## src/rtl/array_check_pkg.sv

```systemverilog
// Package shared by the array order checker.
// Holds the controller state encoding and the bit positions inside the 2-bit mode field.
package array_check_pkg;

   typedef enum logic [1:0] {
      IDLE,
      PRIME,
      SCAN,
      DONE
   } state_t;

   localparam int unsigned MODE_DESC_BIT   = 0;
   localparam int unsigned MODE_STRICT_BIT = 1;

endpackage

```

## src/rtl/order_compare.sv

```systemverilog
// Combinational pair comparator for the array order checker.
// Flags whether the pair (prev, cur) violates the selected ordering.
// Ports:
//   prev     - earlier element of the pair
//   cur      - later element of the pair
//   mode     - bit MODE_DESC_BIT = descending, bit MODE_STRICT_BIT = strict
//   inverted - 1 when the pair is out of order
// Parameters: DATA_W element width, SIGNED = 1 compares as two's complement.
module order_compare
   import array_check_pkg::*;
#(
   parameter int unsigned DATA_W = 32,
   parameter int unsigned SIGNED = 0
) (
   input  logic [DATA_W-1:0] prev,
   input  logic [DATA_W-1:0] cur,
   input  logic [1:0]        mode,
   output logic              inverted
);

   logic gt;
   logic eq;
   logic lt;
   logic desc;
   logic strict;

   always_comb begin
      if (SIGNED != 0) begin
         gt = $signed(prev) > $signed(cur);
      end else begin
         gt = prev > cur;
      end
      eq     = (prev == cur);
      lt     = !gt && !eq;
      desc   = mode[MODE_DESC_BIT];
      strict = mode[MODE_STRICT_BIT];
      // Strict orderings also reject equal neighbours.
      if (desc) begin
         inverted = lt || (strict && eq);
      end else begin
         inverted = gt || (strict && eq);
      end
   end

endmodule

```

## src/rtl/array_order_check.sv

```systemverilog
// Array order checker: controller plus streaming datapath.
// Scans `length` words from a synchronous-read memory starting at `base_addr` and checks each
// adjacent pair against the ordering selected by `mode`.
// Ports:
//   clock, reset         - posedge clock, asynchronous active-low reset
//   go                   - start request, accepted only in IDLE or DONE
//   base_addr/length/mode- scan setup, latched on an accepted go
//   mem_addr, rd_data    - memory read port, data returns one cycle after the address
//   busy                 - high in PRIME and SCAN
//   done, sorted         - verdict, sticky until the next go
//   inv_index            - index of the second element of the first inverted pair (0 if sorted)
//   inv_count            - number of inverted pairs (only with ARRAY_ORDER_COUNT_EN)
// Optional feature macro: ARRAY_ORDER_COUNT_EN (full scan with inversion counting).
module array_order_check
   import array_check_pkg::*;
#(
   parameter int unsigned DATA_W = 32,
   parameter int unsigned ADDR_W = 10,
   parameter int unsigned LEN_W  = 11,
   parameter int unsigned SIGNED = 0
) (
   input  logic              clock,
   input  logic              reset,
   input  logic              go,
   input  logic [ADDR_W-1:0] base_addr,
   input  logic [LEN_W-1:0]  length,
   input  logic [1:0]        mode,
   output logic [ADDR_W-1:0] mem_addr,
   input  logic [DATA_W-1:0] rd_data,
   output logic              busy,
   output logic              done,
   output logic              sorted,
   output logic [LEN_W-1:0]  inv_index
`ifdef ARRAY_ORDER_COUNT_EN
   ,
   output logic [LEN_W-1:0]  inv_count
`endif
);

   localparam logic [ADDR_W-1:0] AddrOne = 1;
   localparam logic [LEN_W-1:0]  LenOne  = 1;
   localparam logic [LEN_W-1:0]  LenTwo  = 2;

   state_t              state_q, state_d;
   logic [ADDR_W-1:0]   base_q, base_d;
   logic [LEN_W-1:0]    len_q, len_d;
   logic [1:0]          mode_q, mode_d;
   logic [DATA_W-1:0]   prev_q, prev_d;
   logic [LEN_W-1:0]    idx_q, idx_d;
   logic                sorted_q, sorted_d;
   logic [LEN_W-1:0]    inv_index_q, inv_index_d;
   logic [ADDR_W-1:0]   addr_q, addr_d;
   logic                inverted;
   logic                last_pair;
`ifdef ARRAY_ORDER_COUNT_EN
   logic [LEN_W-1:0]    count_q, count_d;
`endif

   order_compare #(
      .DATA_W (DATA_W),
      .SIGNED (SIGNED)
   ) u_compare (
      .prev     (prev_q),
      .cur      (rd_data),
      .mode     (mode_q),
      .inverted (inverted)
   );

   assign last_pair = (idx_q == len_q - LenOne);

   always_comb begin
      state_d     = state_q;
      base_d      = base_q;
      len_d       = len_q;
      mode_d      = mode_q;
      prev_d      = prev_q;
      idx_d       = idx_q;
      sorted_d    = sorted_q;
      inv_index_d = inv_index_q;
      addr_d      = addr_q;
`ifdef ARRAY_ORDER_COUNT_EN
      count_d     = count_q;
`endif
      unique case (state_q)
         IDLE, DONE: begin
            if (go) begin
               base_d      = base_addr;
               len_d       = length;
               mode_d      = mode;
               addr_d      = base_addr;
               idx_d       = '0;
               sorted_d    = 1'b0;
               inv_index_d = '0;
`ifdef ARRAY_ORDER_COUNT_EN
               count_d     = '0;
`endif
               if (length < LenTwo) begin
                  state_d  = DONE;
                  sorted_d = 1'b1;
               end else begin
                  state_d  = PRIME;
               end
            end
         end
         PRIME: begin
            // rd_data holds element 0 here.
            prev_d  = rd_data;
            idx_d   = LenOne;
            addr_d  = base_q + AddrOne;
            state_d = SCAN;
         end
         SCAN: begin
            prev_d = rd_data;
            idx_d  = idx_q + LenOne;
            // Address wraps modulo 2^ADDR_W; the read past the last element is ignored.
            addr_d = base_q + idx_q[ADDR_W-1:0] + AddrOne;
`ifdef ARRAY_ORDER_COUNT_EN
            if (inverted) begin
               count_d = count_q + LenOne;
               if (count_q == '0) begin
                  inv_index_d = idx_q;
               end
            end
            if (last_pair) begin
               state_d  = DONE;
               sorted_d = (count_d == '0);
            end
`else
            if (inverted) begin
               state_d     = DONE;
               sorted_d    = 1'b0;
               inv_index_d = idx_q;
            end else if (last_pair) begin
               state_d     = DONE;
               sorted_d    = 1'b1;
               inv_index_d = '0;
            end
`endif
         end
         default: state_d = IDLE;
      endcase
   end

   always_ff @(posedge clock or negedge reset) begin
      if (!reset) begin
         state_q     <= IDLE;
         base_q      <= '0;
         len_q       <= '0;
         mode_q      <= '0;
         prev_q      <= '0;
         idx_q       <= '0;
         sorted_q    <= 1'b0;
         inv_index_q <= '0;
         addr_q      <= '0;
`ifdef ARRAY_ORDER_COUNT_EN
         count_q     <= '0;
`endif
      end else begin
         state_q     <= state_d;
         base_q      <= base_d;
         len_q       <= len_d;
         mode_q      <= mode_d;
         prev_q      <= prev_d;
         idx_q       <= idx_d;
         sorted_q    <= sorted_d;
         inv_index_q <= inv_index_d;
         addr_q      <= addr_d;
`ifdef ARRAY_ORDER_COUNT_EN
         count_q     <= count_d;
`endif
      end
   end

   // The address for the current cycle is presented combinationally (base on an accepted go).
   assign mem_addr  = addr_d;
   assign busy      = (state_q == PRIME) || (state_q == SCAN);
   assign done      = (state_q == DONE);
   assign sorted    = sorted_q;
   assign inv_index = inv_index_q;
`ifdef ARRAY_ORDER_COUNT_EN
   assign inv_count = count_q;
`endif

endmodule

```

## config.mk

```make
export PLATFORM = asap7
export DESIGN_NAME = array_order_check
export DESIGN_NICKNAME = d
export VERILOG_FILES = /design/src/rtl/array_check_pkg.sv /design/src/rtl/order_compare.sv /design/src/rtl/array_order_check.sv
export SDC_FILE = /design/constraint.sdc
export NUM_CORES = 1
export LEC_CHECK = 0
export BUFFER_PORTS_ARGS = -buffer_cell BUFx2_ASAP7_75t_R
export CAP_MARGIN = 20
export CORE_MARGIN = 1
export CORE_UTILIZATION = 50
export CORNER = TC
export CTS_BUF_LIST = BUFx4_ASAP7_75t_R BUFx8_ASAP7_75t_R
export CTS_CLUSTER_DIAMETER = 25
export DETAILED_ROUTE_END_ITERATION = 12
export GPL_TIMING_DRIVEN = 0
export PLACE_DENSITY = 0.69
export RECOVER_POWER = 50
export SLEW_MARGIN = 20
export SYNTH_ARGS = -nofsm -noshare
export SYNTH_HDL_FRONTEND = slang
export SYNTH_SLANG_ARGS = --single-unit
```

## constraint.sdc

```tcl
# times in ps, capacitances in fF
create_clock -name clock -period 1120 [get_ports clock]
set_input_delay 56 -clock clock [delete_from_list [all_inputs] [get_ports clock]]
set_output_delay 56 -clock clock [all_outputs]
set_load 2 [all_outputs]
```

# Yosys cells after proc, flatten, opt, wreduce, memory -nomap -nowiden
# Cells that the tools add are included.
[classes]
addsub = 5
order_cmp = 2
n_eq_ne = 7
mux = 18
reduce_logical = 14
[ops]
columns = ["operator", "n"]
rows = [
  ["2-to-1 mux 11 bit", 3],
  ["case mux 11 bit (3 select lines)", 1],
  ["equality test 32 bit", 1],
  ["> comparator 32 bit", 1],
  ["case mux 10 bit (3 select lines)", 1],
  ["case mux 11 bit (2 select lines)", 1],
  ["adder 10 x 1 -> 10 bit (second input constant)", 2],
  ["adder 11 x 1 -> 11 bit (second input constant)", 1],
  ["equality test 11 bit", 1],
  ["< comparator 11 x 2 -> 1 bit (second input constant)", 1],
  ["subtractor 11 x 1 -> 11 bit (second input constant)", 1],
  ["adder 10 bit", 1],
  ["2-to-1 mux 10 bit", 1],
  ["2-to-1 mux 2 bit", 4],
  ["case mux 2 bit (3 select lines)", 1],
  ["2-to-1 mux 1 bit", 5],
  ["equality test 2 bit (second input constant)", 2],
  ["AND reduction 2 bit", 2],
  ["OR reduction 2 bit", 2],
  ["logical OR 1 bit", 3],
  ["inequality test 3 bit (second input constant)", 1],
  ["AND reduction 3 bit", 1],
  ["equality test 2 x 1 -> 1 bit (second input constant)", 1],
  ["logical AND 1 bit", 2],
  ["other kinds (5)", 6],
]
[word_totals]
reg_bits = 90

# Longest topological paths before layout
# Gate-level depths: netlist of the first run.
[logic_depth]
depth_word = 7
ltp_mapped = 14
depth_no_buf = 13

# Hierarchy
# A second synthesis of the first run with hierarchy kept.
[unflattened]
cells_unflattened = 641
hier_area_um2 = 85.628
[by_module_without_submodules]
columns = ["module", "instances", "cells_per_inst", "area_per_inst_um2", "seq_area_each_um2"]
rows = [
  ["array_order_check", 1, 515, 73.264, 34.117],
  ["order_compare", 1, 126, 12.364, 0.000],
]

# Worst setup path before layout of the first run
# OpenSTA, ideal clock, no wires.
[synth_timing]
path_type = "flip-flop to output port"
start = "reg idx_q[0]"
end = "out mem_addr[9]"
arrival_ps = 481.3
slack_ps = 582.7
path_stages_with_launch = 15
cell_sequence = "DFFASRHQNx1 -> BUFx2 -> AND2x2 -> FAx1 -> INVx1 -> FAx1 -> FAx1 -> INVx1 -> FAx1 -> MAJx2 -> MAJx2 -> MAJx2 -> MAJx2 -> XNOR2x2 -> AO222x2"
[synth_via]
elab_chain_cells = 3
[synth_rtl]
columns = ["element", "line_no", "source"]
rows = [
  ["start, declared", "array_order_check.sv:49", "logic [LEN_W-1:0] idx_q, idx_d;"],
  ["start signal, assigned", "array_order_check.sv:164", "idx_q <= idx_d;"],
  ["adder 10 bit", "array_order_check.sv:116", "addr_d = base_q + idx_q[ADDR_W-1:0] + AddrOne;"],
  ["adder 10 x 1 -> 10 bit", "array_order_check.sv:116", ""],
  ["case mux 10 bit (3 select lines)", "array_order_check.sv:84", "unique case (state_q)"],
  ["end, declared", "array_order_check.sv:28", "output logic [ADDR_W-1:0] mem_addr,"],
]
# No other way between the ends.

# Worst setup path after layout of the first run
# Same ends and word-level chain as after synthesis.

==> metrics.csv, run 1 <==
metric;value;unit
cap_violations;0;
wl_per_cell;1.96;um
setup_viol;0;
core.rowCount;47;
dieWidth;14.8;um
fmax;1520;MHz
fin_area;96.2;um2
cp_max_fo;10;
grt_pass1_wl;2640;um
die_h;14.8;um
cp.arrival;604;ps
netlist_area;81.8;um2
ys_async_sr_fraction;100;%
power_density;5820;mW/mm2
worst_slew_pin_slew;164;ps
whs;9.00;ps
wl;1650;um
route.layer.m2.wl;574;um
nFillCells;866;
clock_latency;65;ps
ios;82;
rsz0062_at_grt;no;
clk_pin_slew;27;ps
yosysWarnings;1;
critPathMaxStageDelay;81;ps
synth-seq-area-share;41.7;%
fp.dieArea;219;um2
peakVddDrop;1.37;mV
worst_setup_path_start_kind;register;
maxSlewViolCount;0;
slew_headroom;48.7;%
critPathSlowestCell;DFFASRHQNx1;
wl_m3;834;um
cts_tree;built;
area_delta_synth_final;17.6;%
top_layer_used;M5;
outcome;completed;
pre_cts_ws;536;ps
required;1064;ps
cts.sinks;90;
post-route-util;59.5;%
dp_hpwl;1280;um
finalNetCount;807;
ys_seq_elements;90;
worstSetupPathType;reg -> out;
cp-end-kind;primary output;
viasPerCell;7.00;
grt_max_degree;38;
hold_viol;0;
core_area;162;um2
netlist_instances;561;
drc;0;
layout_min_cycle_time;660;ps
timing.final.ws_setup;460;ps
min_path_type;in -> reg;
fin_skew;4.91;ps
synth_cell_types;38;
cts_resized;0;
vias;5904;
p_total;560;uW
min_period_over_period;58.9;%
cts_buffer_depth;2;
m4_length;173;um
path_cells;BUFx2 -> AND2x2 -> FAx1 -> INVx1 -> FAx1 -> FAx1 -> INVx1 -> FAx1 -> MAJx2 -> MAJx2 -> MAJx2 -> MAJx2 -> XNOR2x2 -> AO222x2 -> BUFx2;
dp.cells;827;
final_antenna_net_count;0;
numCtsBuffers;9;
cts_root_buf;BUFx4;
final_cells;844;
initial_utilization;50.6;%
port_buffers;81;
grt_pass1_vias;5575;
first_iter_violations;159;
fin_tns_setup;0;ps
placed_cell_area;95.0;um2
grtUsageTotal;9.53;%
place_congestion;0.565;
syn_area_per_cell;0.146;um2
grt.overflow.total;0;
leakage;62.4;nW
firstDrtPassIters;4;
antenna_cells;0;
cts_max_level;3;
ys.flop_type;DFFASRHQNx1;
drive_gt1_share;32.8;%
layout by cell type, fill, tap and decap left out, drive strengths merged, types with 5 or more instances in the layout:
| master | instances |
|---|---|
| AND2 | 14 |
| AND3 | 15 |
| AO21 | 91 |
| AO221 | 5 |
| AO32 | 7 |
| BUF | 131 |
| DFFASRHQN | 90 |
| INV | 43 |
| MAJ | 17 |
| NAND2 | 14 |
| NOR2 | 68 |
| OA21 | 11 |
| OA211 | 6 |
| OA22 | 5 |
| OAI21 | 15 |
| OAI22 | 12 |
| OR2 | 12 |
| OR3 | 13 |
| OR4 | 14 |
| OR5 | 5 |
| TIEHI | 90 |
| XNOR2 | 38 |
| XOR2 | 12 |
worst max-delay path, delay by kind of cell (launching register included):
| kind | cells | cell delay, ps |
|---|---|---|
| xor gates and xnor gates | 1 | 26 |
| AOI/OAI and AO/OA | 1 | 44 |
| buffers and inverters | 4 | 110 |
| DFF | 1 | 81 |
| and+or+nand+nor | 1 | 30 |
| adders and majority gates | 8 | 244 |
path summary, 6_finish.rpt:
kind | cells past startpoint | startpoint | slack [ps] | end
max | 15 | idx_q[0]$_DFFE_PN0P_ | 460 | mem_addr[9]
min | 2 | mode[0] | 9 | mode_q[0]$_DFFE_PN0P_
max reg2reg | 14 | idx_q[0]$_DFFE_PN0P_ | 600 | addr_q[9]$_DFF_PN0_
min reg2reg | 1 | inv_index[9]$_DFFE_PN0P_ | 56 | inv_index[9]$_DFFE_PN0P_
max in group asynchronous | 4 | reset | 877 | prev_q[6]$_DFFE_PN0P_
min in group asynchronous | 2 | reset | 16 | addr_q[1]$_DFF_PN0_
synthesized netlist by cell type (6+ instances only):
cell / instances / area [um2]
OAI22x1: 12 / 1.75
OA211x2: 6 / 0.700
XOR2x2: 12 / 1.92
XNOR2x1: 7 / 1.22
INVx1: 41 / 1.79
OR2x2: 12 / 1.05
AND3x1: 15 / 1.31
OA21x2: 11 / 1.12
DFFASRHQNx1: 90 / 34.1
AO21x1: 90 / 7.87
AND2x2: 14 / 1.22
NAND2x1: 14 / 1.22
BUFx2: 28 / 2.04
OR4x1: 14 / 1.43
NOR2x1: 68 / 5.95
MAJx2: 17 / 2.23
OAI21x1: 15 / 1.75
AO32x1: 7 / 0.816
XNOR2x2: 31 / 4.97
OR3x1: 12 / 1.05
per-layer routing:
layer	vias to the layer above	GRT usage, %
M1	2195	-
M5	0	3.50
M6	0	0
M2	3296	20.5
M7	-	0
M3	356	19.5
M4	57	3.23
area by class of cell:
cell class	instances	area [um2]	area share, %
clock inverter	2	0.146	0.152
sequential	90	34.1	35.5
clock buffer	14	1.50	1.56
timing repair buffer	84	6.12	6.37
buffer	33	2.74	2.85
tap	94	2.74	2.85
inverter	41	1.79	1.86
multi-input combinational	396	43.1	44.8
tie	90	3.94	4.09
power by group:
group	total, mW	internal, mW	switching, mW
logic	0.317	0.162	0.155
registers	0.187	0.143	0.0438
clock network	0.0558	0.0244	0.0314
flip-flops by register name, summed over array words and instances (netlist names):
name,cells
prev_q,32
idx_q,11
inv_index,11
len_q,11
addr_q,10
base_q,10
mode_q,2
state_q,2
sorted,1
cells by family after synthesis:
group | count (synthesis) | synth area share, %
compound gates | 163 | 21.0
simple gates | 162 | 18.1
flops | 90 | 41.7
buf+inv | 74 | 5.55
xor+xnor | 50 | 9.93
fa+ha+maj | 21 | 3.73
other cells | 1 | 0.0535
timing repair:
item | CTS | global route
setup buffers | 0 | 0
endpoints found under the hold margin | 25 | 0
hold buffers | 1 | 0
(Power assumes the default switching activity.)
==> run 2, diff against run 1 <==
- ABC_AREA: unset -> 1
- clock period: 1120 -> 625 ps (I/O delays scaled with it)
==> run 2 against run 1 <==
Synthesized cell count grew 20%. Critical path type unchanged. Worst setup slack lost 430 ps. Final cell count grew 24%. Wire length grew 8.7%. Critical path depth grew 1. Global-route usage shrank 0.17 points. Clock power grew 65%. Non-clock buffer count grew 72. Sequential share of layout area shrank 4.6 points. Combinational power grew 110%. Via count grew 13%. Synthesized area grew 9.9%.
==> metrics.csv, run 2 <==
metric;value;unit
numCtsBuffers;9;
area_delta_synth_final;22.8;%
hold_viol;0;
worstSetupPathType;reg -> out;
cts_tree;built;
grtUsageTotal;9.36;%
critPathSlowestCell;DFFASRHQNx1;
layout_common_cells;BUFx2, NOR2x1, INVx1;
first_iter_violations;118;
final_cells;1047;
core.rowCount;49;
antenna_cells;0;
required;594;ps
initial_utilization;50.9;%
final_common_cell;BUFx2;
leakage;73.1;nW
dp_hpwl;1370;um
cp.arrival;560;ps
fin_tns_setup;0;ps
ys_async_sr_fraction;100;%
min_period_over_period;94.6;%
grt_pass1_vias;6342;
drc;0;
clk_pin_slew;30;ps
viasPerCell;6.38;
layout_min_cycle_time;591;ps
place_congestion;0.557;
p_total;1.07;mW
worst_setup_path_start_kind;register;
netlist_instances;676;
synth_top_area_share;38.0;%
dieWidth;15.4;um
synth_most_common_cell;NOR2x1;
maxSlewViolCount;0;
power_density;9680;mW/mm2
vias;6677;
outcome;completed;
pre_cts_ws;110;ps
clock_latency;67;ps
synth-seq-area-share;38.0;%
cts_buffer_depth;2;
cpMostUsedCell;FAx1;
synth_top_cell_by_area;DFFASRHQNx1;
wl_per_cell;1.71;um
ys.flop_type;DFFASRHQNx1;
rsz0062_at_grt;no;
setup_viol;0;
timing.final.ws_setup;33.8;ps
r2r_setup_slack;137;ps
fin_skew;5.69;ps
grt_pass1_wl;2950;um
cts_resized;0;
die_h;15.4;um
cap_violations;0;
ys_seq_elements;90;
synth_area_leaders;DFFASRHQNx1, NOR2x1, AO21x1;
grt.overflow.total;0;
largest_register;prev_q;
port_buffers;81;
synth_commonest_cells;NOR2x1, INVx1, DFFASRHQNx1, AO21x1, NAND2x1;
netlist_area;89.9;um2
yosysWarnings;1;
slew_headroom;45.1;%
cts.sinks;90;
core_area;176;um2
cts_max_level;3;
largest_register_ffs;32;
ios;82;
fmax;1690;MHz
worst_slew_pin_slew;176;ps
syn_area_per_cell;0.133;um2
finalNetCount;1006;
min_path_type;in -> reg;
peakVddDrop;2.41;mV
path_cells;BUFx2 -> AND2x2 -> FAx1 -> INVx1 -> FAx1 -> FAx1 -> INVx1 -> FAx1 -> OR3x1 -> AOI22x1 -> NAND2x1 -> OA211x2 -> AO21x1 -> XNOR2x2 -> AO21x1 -> BUFx2;
drive_gt1_share;31.6;%
grt_max_degree;37;
firstDrtPassIters;4;
cp_max_fo;7;
critPathMaxStageDelay;60;ps
dp.cells;946;
cts_root_buf;BUFx4;
synth_cell_types;38;
fp.dieArea;237;um2
final_antenna_net_count;0;
cp-end-kind;primary output;
wl;1800;um
## run 2: cell count changes after synthesis, sizes merged, moves of 13 or more
cell	before	now
NAND2	14	61
OAI21	15	31
XOR2	12	33
AOI21	4	26
NOR2	68	110
XNOR2	38	8
INV	41	109
AO21	91	78
## run 2: final timing paths
check | start | endpoint | depth (start not counted)
setup / recovery | idx_q[0]$_DFFE_PN0P_ | mem_addr[9] | 16
hold / removal | rd_data[26] | prev_q[26]$_DFFE_PN0P_ | 3
setup reg to reg | idx_q[0]$_DFFE_PN0P_ | addr_q[9]$_DFF_PN0_ | 15
hold reg to reg | inv_index[6]$_DFFE_PN0P_ | inv_index[6]$_DFFE_PN0P_ | 1
max in group asynchronous | reset | prev_q[25]$_DFFE_PN0P_ | 5
min in group asynchronous | reset | addr_q[8]$_DFF_PN0_ | 4
## run 2: area by class of cell
type	instances	area, um2
fill	955	66.1
multi-input combinational	455	49.1
sequential	90	34.1
timing repair buffer	168	12.2
inverter	109	4.86
tie	90	3.94
tap	98	2.86
buffer	21	1.78
clock buffer	9	0.919
clock inverter	7	0.539
## run 2: cells by family (layout without fill, tap and decap cells)
| family | after synthesis | count (layout) | synth area share, % |
|---|---|---|---|
| simple gates | 235 | 235 | 25.9 |
| compound gates | 169 | 169 | 19.5 |
| buf+inv | 130 | 314 | 7.38 |
| flops | 90 | 90 | 38.0 |
| xor+xnor | 41 | 41 | 7.38 |
| fa+ha+maj | 10 | 10 | 1.78 |
| other cells | 1 | 90 | 0.0487 |
## run 2: per-layer routing
layer	GRT usage (%)	vias to the layer above	wire length, um
M6	0	0	0
M7	0	-	0
M3	18.1	349	864
M2	22.7	3686	722
M4	2.01	55	143
M5	3.10	0	64
M1	-	2587	-
## run 2: where the power goes
group	internal (mW)	total [mW]	switching, mW
sequential	0.251	0.325	0.0741
clock	0.0308	0.0921	0.0613
combinational	0.290	0.652	0.362
## run 2: metrics by stage
stage / instance area [um2] / util [%] / hold slack (ps)
4_1_cts: 110 / 62.4 / 0.0833
2_1_floorplan: 93.8 / - / 10.1
5_1_grt: 110 / 62.5 / 0.0265
3_3_place_gp: 103 / 58.1 / 56.0
3_5_place_dp: 103 / 58.5 / 40.4
6_report: 110 / 62.5 / 3.35
## run 2: worst max-delay path: cells and delay by family, from the launching register on
kind / cells / cell delay [ps]
adders and majority gates: 4 / 109
xor gates and xnor gates: 1 / 26
and+or+nand+nor: 3 / 84
DFF: 1 / 60
AOI/OAI and AO/OA: 4 / 108
buffers and inverters: 4 / 104
## run 2: timing repair
item,in CTS,in global routing
hold buffers,74,11
endpoints found under the setup margin,0,0
hold endpoints to repair,76,11
setup buffers,0,0
==> run 3, diff against run 2 <==
- PLACE_DENSITY: 0.69 -> 0.68
- RECOVER_POWER: 50 -> 25
- SYNTH_HIERARCHICAL: unset -> 1
- SYNTH_MINIMUM_KEEP_SIZE: unset -> 0
==> run 3 against run 2 <==
First-iteration DRC count is 18% lower. Synthesized area is 7.8% higher. Sequential power is 5% lower. Core utilization is 1.1 points lower. Combinational power is 12% higher.
==> metrics.csv, run 3 <==
metric;value;unit
outcome;completed;
top_usage_layer;M2;
drive_gt1_share;29.3;%
required;594;ps
path_cells;AND2x2 -> FAx1 -> INVx1 -> FAx1 -> FAx1 -> OR2x2 -> AOI21x1 -> NAND2x1 -> AO22x1 -> XOR2x2 -> AO21x1 -> BUFx2;
worst_slew_pin_slew;155;ps
place_congestion;0.543;
leakage;78.5;nW
cpMostUsedCell;FAx1;
worstSetupPathType;reg -> out;
synth_top_area_share;35.2;%
first_iter_violations;97;
ys_seq_elements;90;
min_period_over_period;81.7;%
largest_register;prev_q;
area_delta_synth_final;21.1;%
wl;1860;um
post-route-util;61.4;%
synth_area_leaders;DFFASRHQNx1, NOR2x1, AO21x1;
final_antenna_net_count;0;
cts_buffer_depth;2;
largest_register_ffs;32;
ys.flop_type;DFFASRHQNx1;
fp.dieArea;254;um2
postCtsSetupBuffers;0;
critPathMaxStageDelay;87;ps
critPathSlowestCell;DFFASRHQNx1;
dieWidth;15.9;um
initial_utilization;50.7;%
synth_top_cell_by_area;DFFASRHQNx1;
clock_latency;67;ps
viasPerCell;6.13;
grt_util_m4;2.59;%
clk_pin_slew;29;ps
yosysWarnings;33;
wl_per_cell;1.64;um
power_density;9660;mW/mm2
cts_max_level;3;
cts_root_buf;BUFx4;
final_common_cell;BUFx2;
grt_max_degree;35;
antenna_cells;0;
netlist_area;96.9;um2
whs;3.46;ps
finalNetCount;1089;
cp_max_fo;6;
drc;0;
grt_pass1_vias;6687;
cts_tree;built;
hold_viol;0;
fin_tns_setup;0;ps
synth-seq-area-share;35.2;%
synth_cell_types;42;
synth_most_common_cell;INVx1;
peakVddDrop;2.26;mV
r2r_cells;16;
synth_commonest_cells;INVx1, NOR2x1, DFFASRHQNx1, AO21x1, NAND2x1;
m2_usage;21.2;%
die_h;15.9;um
holdPathStages;3;
firstDrtPassIters;4;
core.rowCount;51;
grt.overflow.total;0;
rsz0062_at_grt;no;
cts.sinks;90;
cp.arrival;479;ps
cap_violations;0;
worst_setup_path_start_kind;register;
numCtsBuffers;9;
cts_resized;0;
layout_min_cycle_time;511;ps
maxSlewViolCount;0;
core_area;191;um2
fin_skew;4.68;ps
use_m3;20.2;%
timing.final.ws_setup;114;ps
port_buffers;81;
grtUsageTotal;9.47;%
setup_viol;0;
dp_hpwl;1420;um
nFillCells;1100;
cp-end-kind;primary output;
syn_area_per_cell;0.127;um2
netlist_instances;763;
min_path_type;in -> reg;
hold_buffers;70;
ios;82;
layout_common_cells;BUFx2, INVx1, NOR2x1;
slew_headroom;51.4;%
vias;6960;
p_total;1.13;mW
pre_cts_ws;186;ps
ys_async_sr_fraction;100;%
fmax;1960;MHz
grt_pass1_wl;3070;um
[run 3: cell count changes after synthesis, moves of 5 or more]
cell,before,now
NOR2x2,3,8
XOR2x1,4,12
NAND2x1,58,74
NAND2x2,3,8
INVx1,104,140
OAI21x1,31,40
NOR2x1,107,114
BUFx2,18,13
OR3x1,10,16
BUFx6f,0,5
[run 3: metal layers]
layer,wire [um],up-vias
M1,-,2791
M2,729,3861
M3,956,256
M4,123,52
M5,54,0
M6,0,0
M7,0,-
[run 3: through the flow]
stage / instance area (um2) / std cells
floorplan: 101 / 852
global placement: 110 / 1035
detailed placement: 110 / 1037
CTS: 117 / 1123
global route: 117 / 1135
finish: 117 / 1135
[run 3: layout make-up]
type / instances / area, um2 / share of cell area (%)
repair buffers: 165 / 12.0 / 10.2
clock buffers: 11 / 1.20 / 1.02
plain buffers: 24 / 2.55 / 2.17
tie cells: 90 / 3.94 / 3.35
flip-flops and latches: 90 / 34.1 / 29.1
inverters: 144 / 6.37 / 5.43
clock inverters: 5 / 0.350 / 0.298
well taps: 102 / 2.97 / 2.53
multi-input cells: 504 / 53.8 / 45.9
[run 3: path summary, 6_finish.rpt]
kind | endpoint | startpoint | slack (ps)
max in group asynchronous | prev_q[11]$_DFFE_PN0P_ | reset | 543
worst max-delay path | mem_addr[8] | base_q[0]$_DFFE_PN0P_ | 114
worst min register to register | inv_index[8]$_DFFE_PN0P_ | inv_index[8]$_DFFE_PN0P_ | 55
worst min-delay path | prev_q[14]$_DFFE_PN0P_ | rd_data[14] | 3
worst max register to register | inv_index[1]$_DFFE_PN0P_ | prev_q[19]$_DFFE_PN0P_ | 200
min in group asynchronous | len_q[4]$_DFFE_PN0P_ | reset | 32
[run 3: worst max-delay path: cells and delay by family (launching register included)]
kind                     cells  cell delay, ps
AO/OA/AOI/OAI                3              67
adder cells (fa/ha/maj)      3             101
AND/OR/NAND/NOR              3              85
buffers and inverters        2              41
flip-flops                   1              87
XOR/XNOR                     1              33
[run 3: logic make-up after synthesis]
logic type | synth area share, %
AO/OA/AOI/OAI | 18.0
XOR/XNOR | 8.12
adder cells (fa/ha/maj) | 0.903
buffers and inverters | 9.21
flip-flops | 35.2
other | 0.0451
AND/OR/NAND/NOR | 28.5
[run 3: where the power goes]
| part | internal, mW | switching (mW) |
|---|---|---|
| Combinational | 0.313 | 0.415 |
| Sequential | 0.250 | 0.0584 |
| Clock | 0.0371 | 0.0600 |
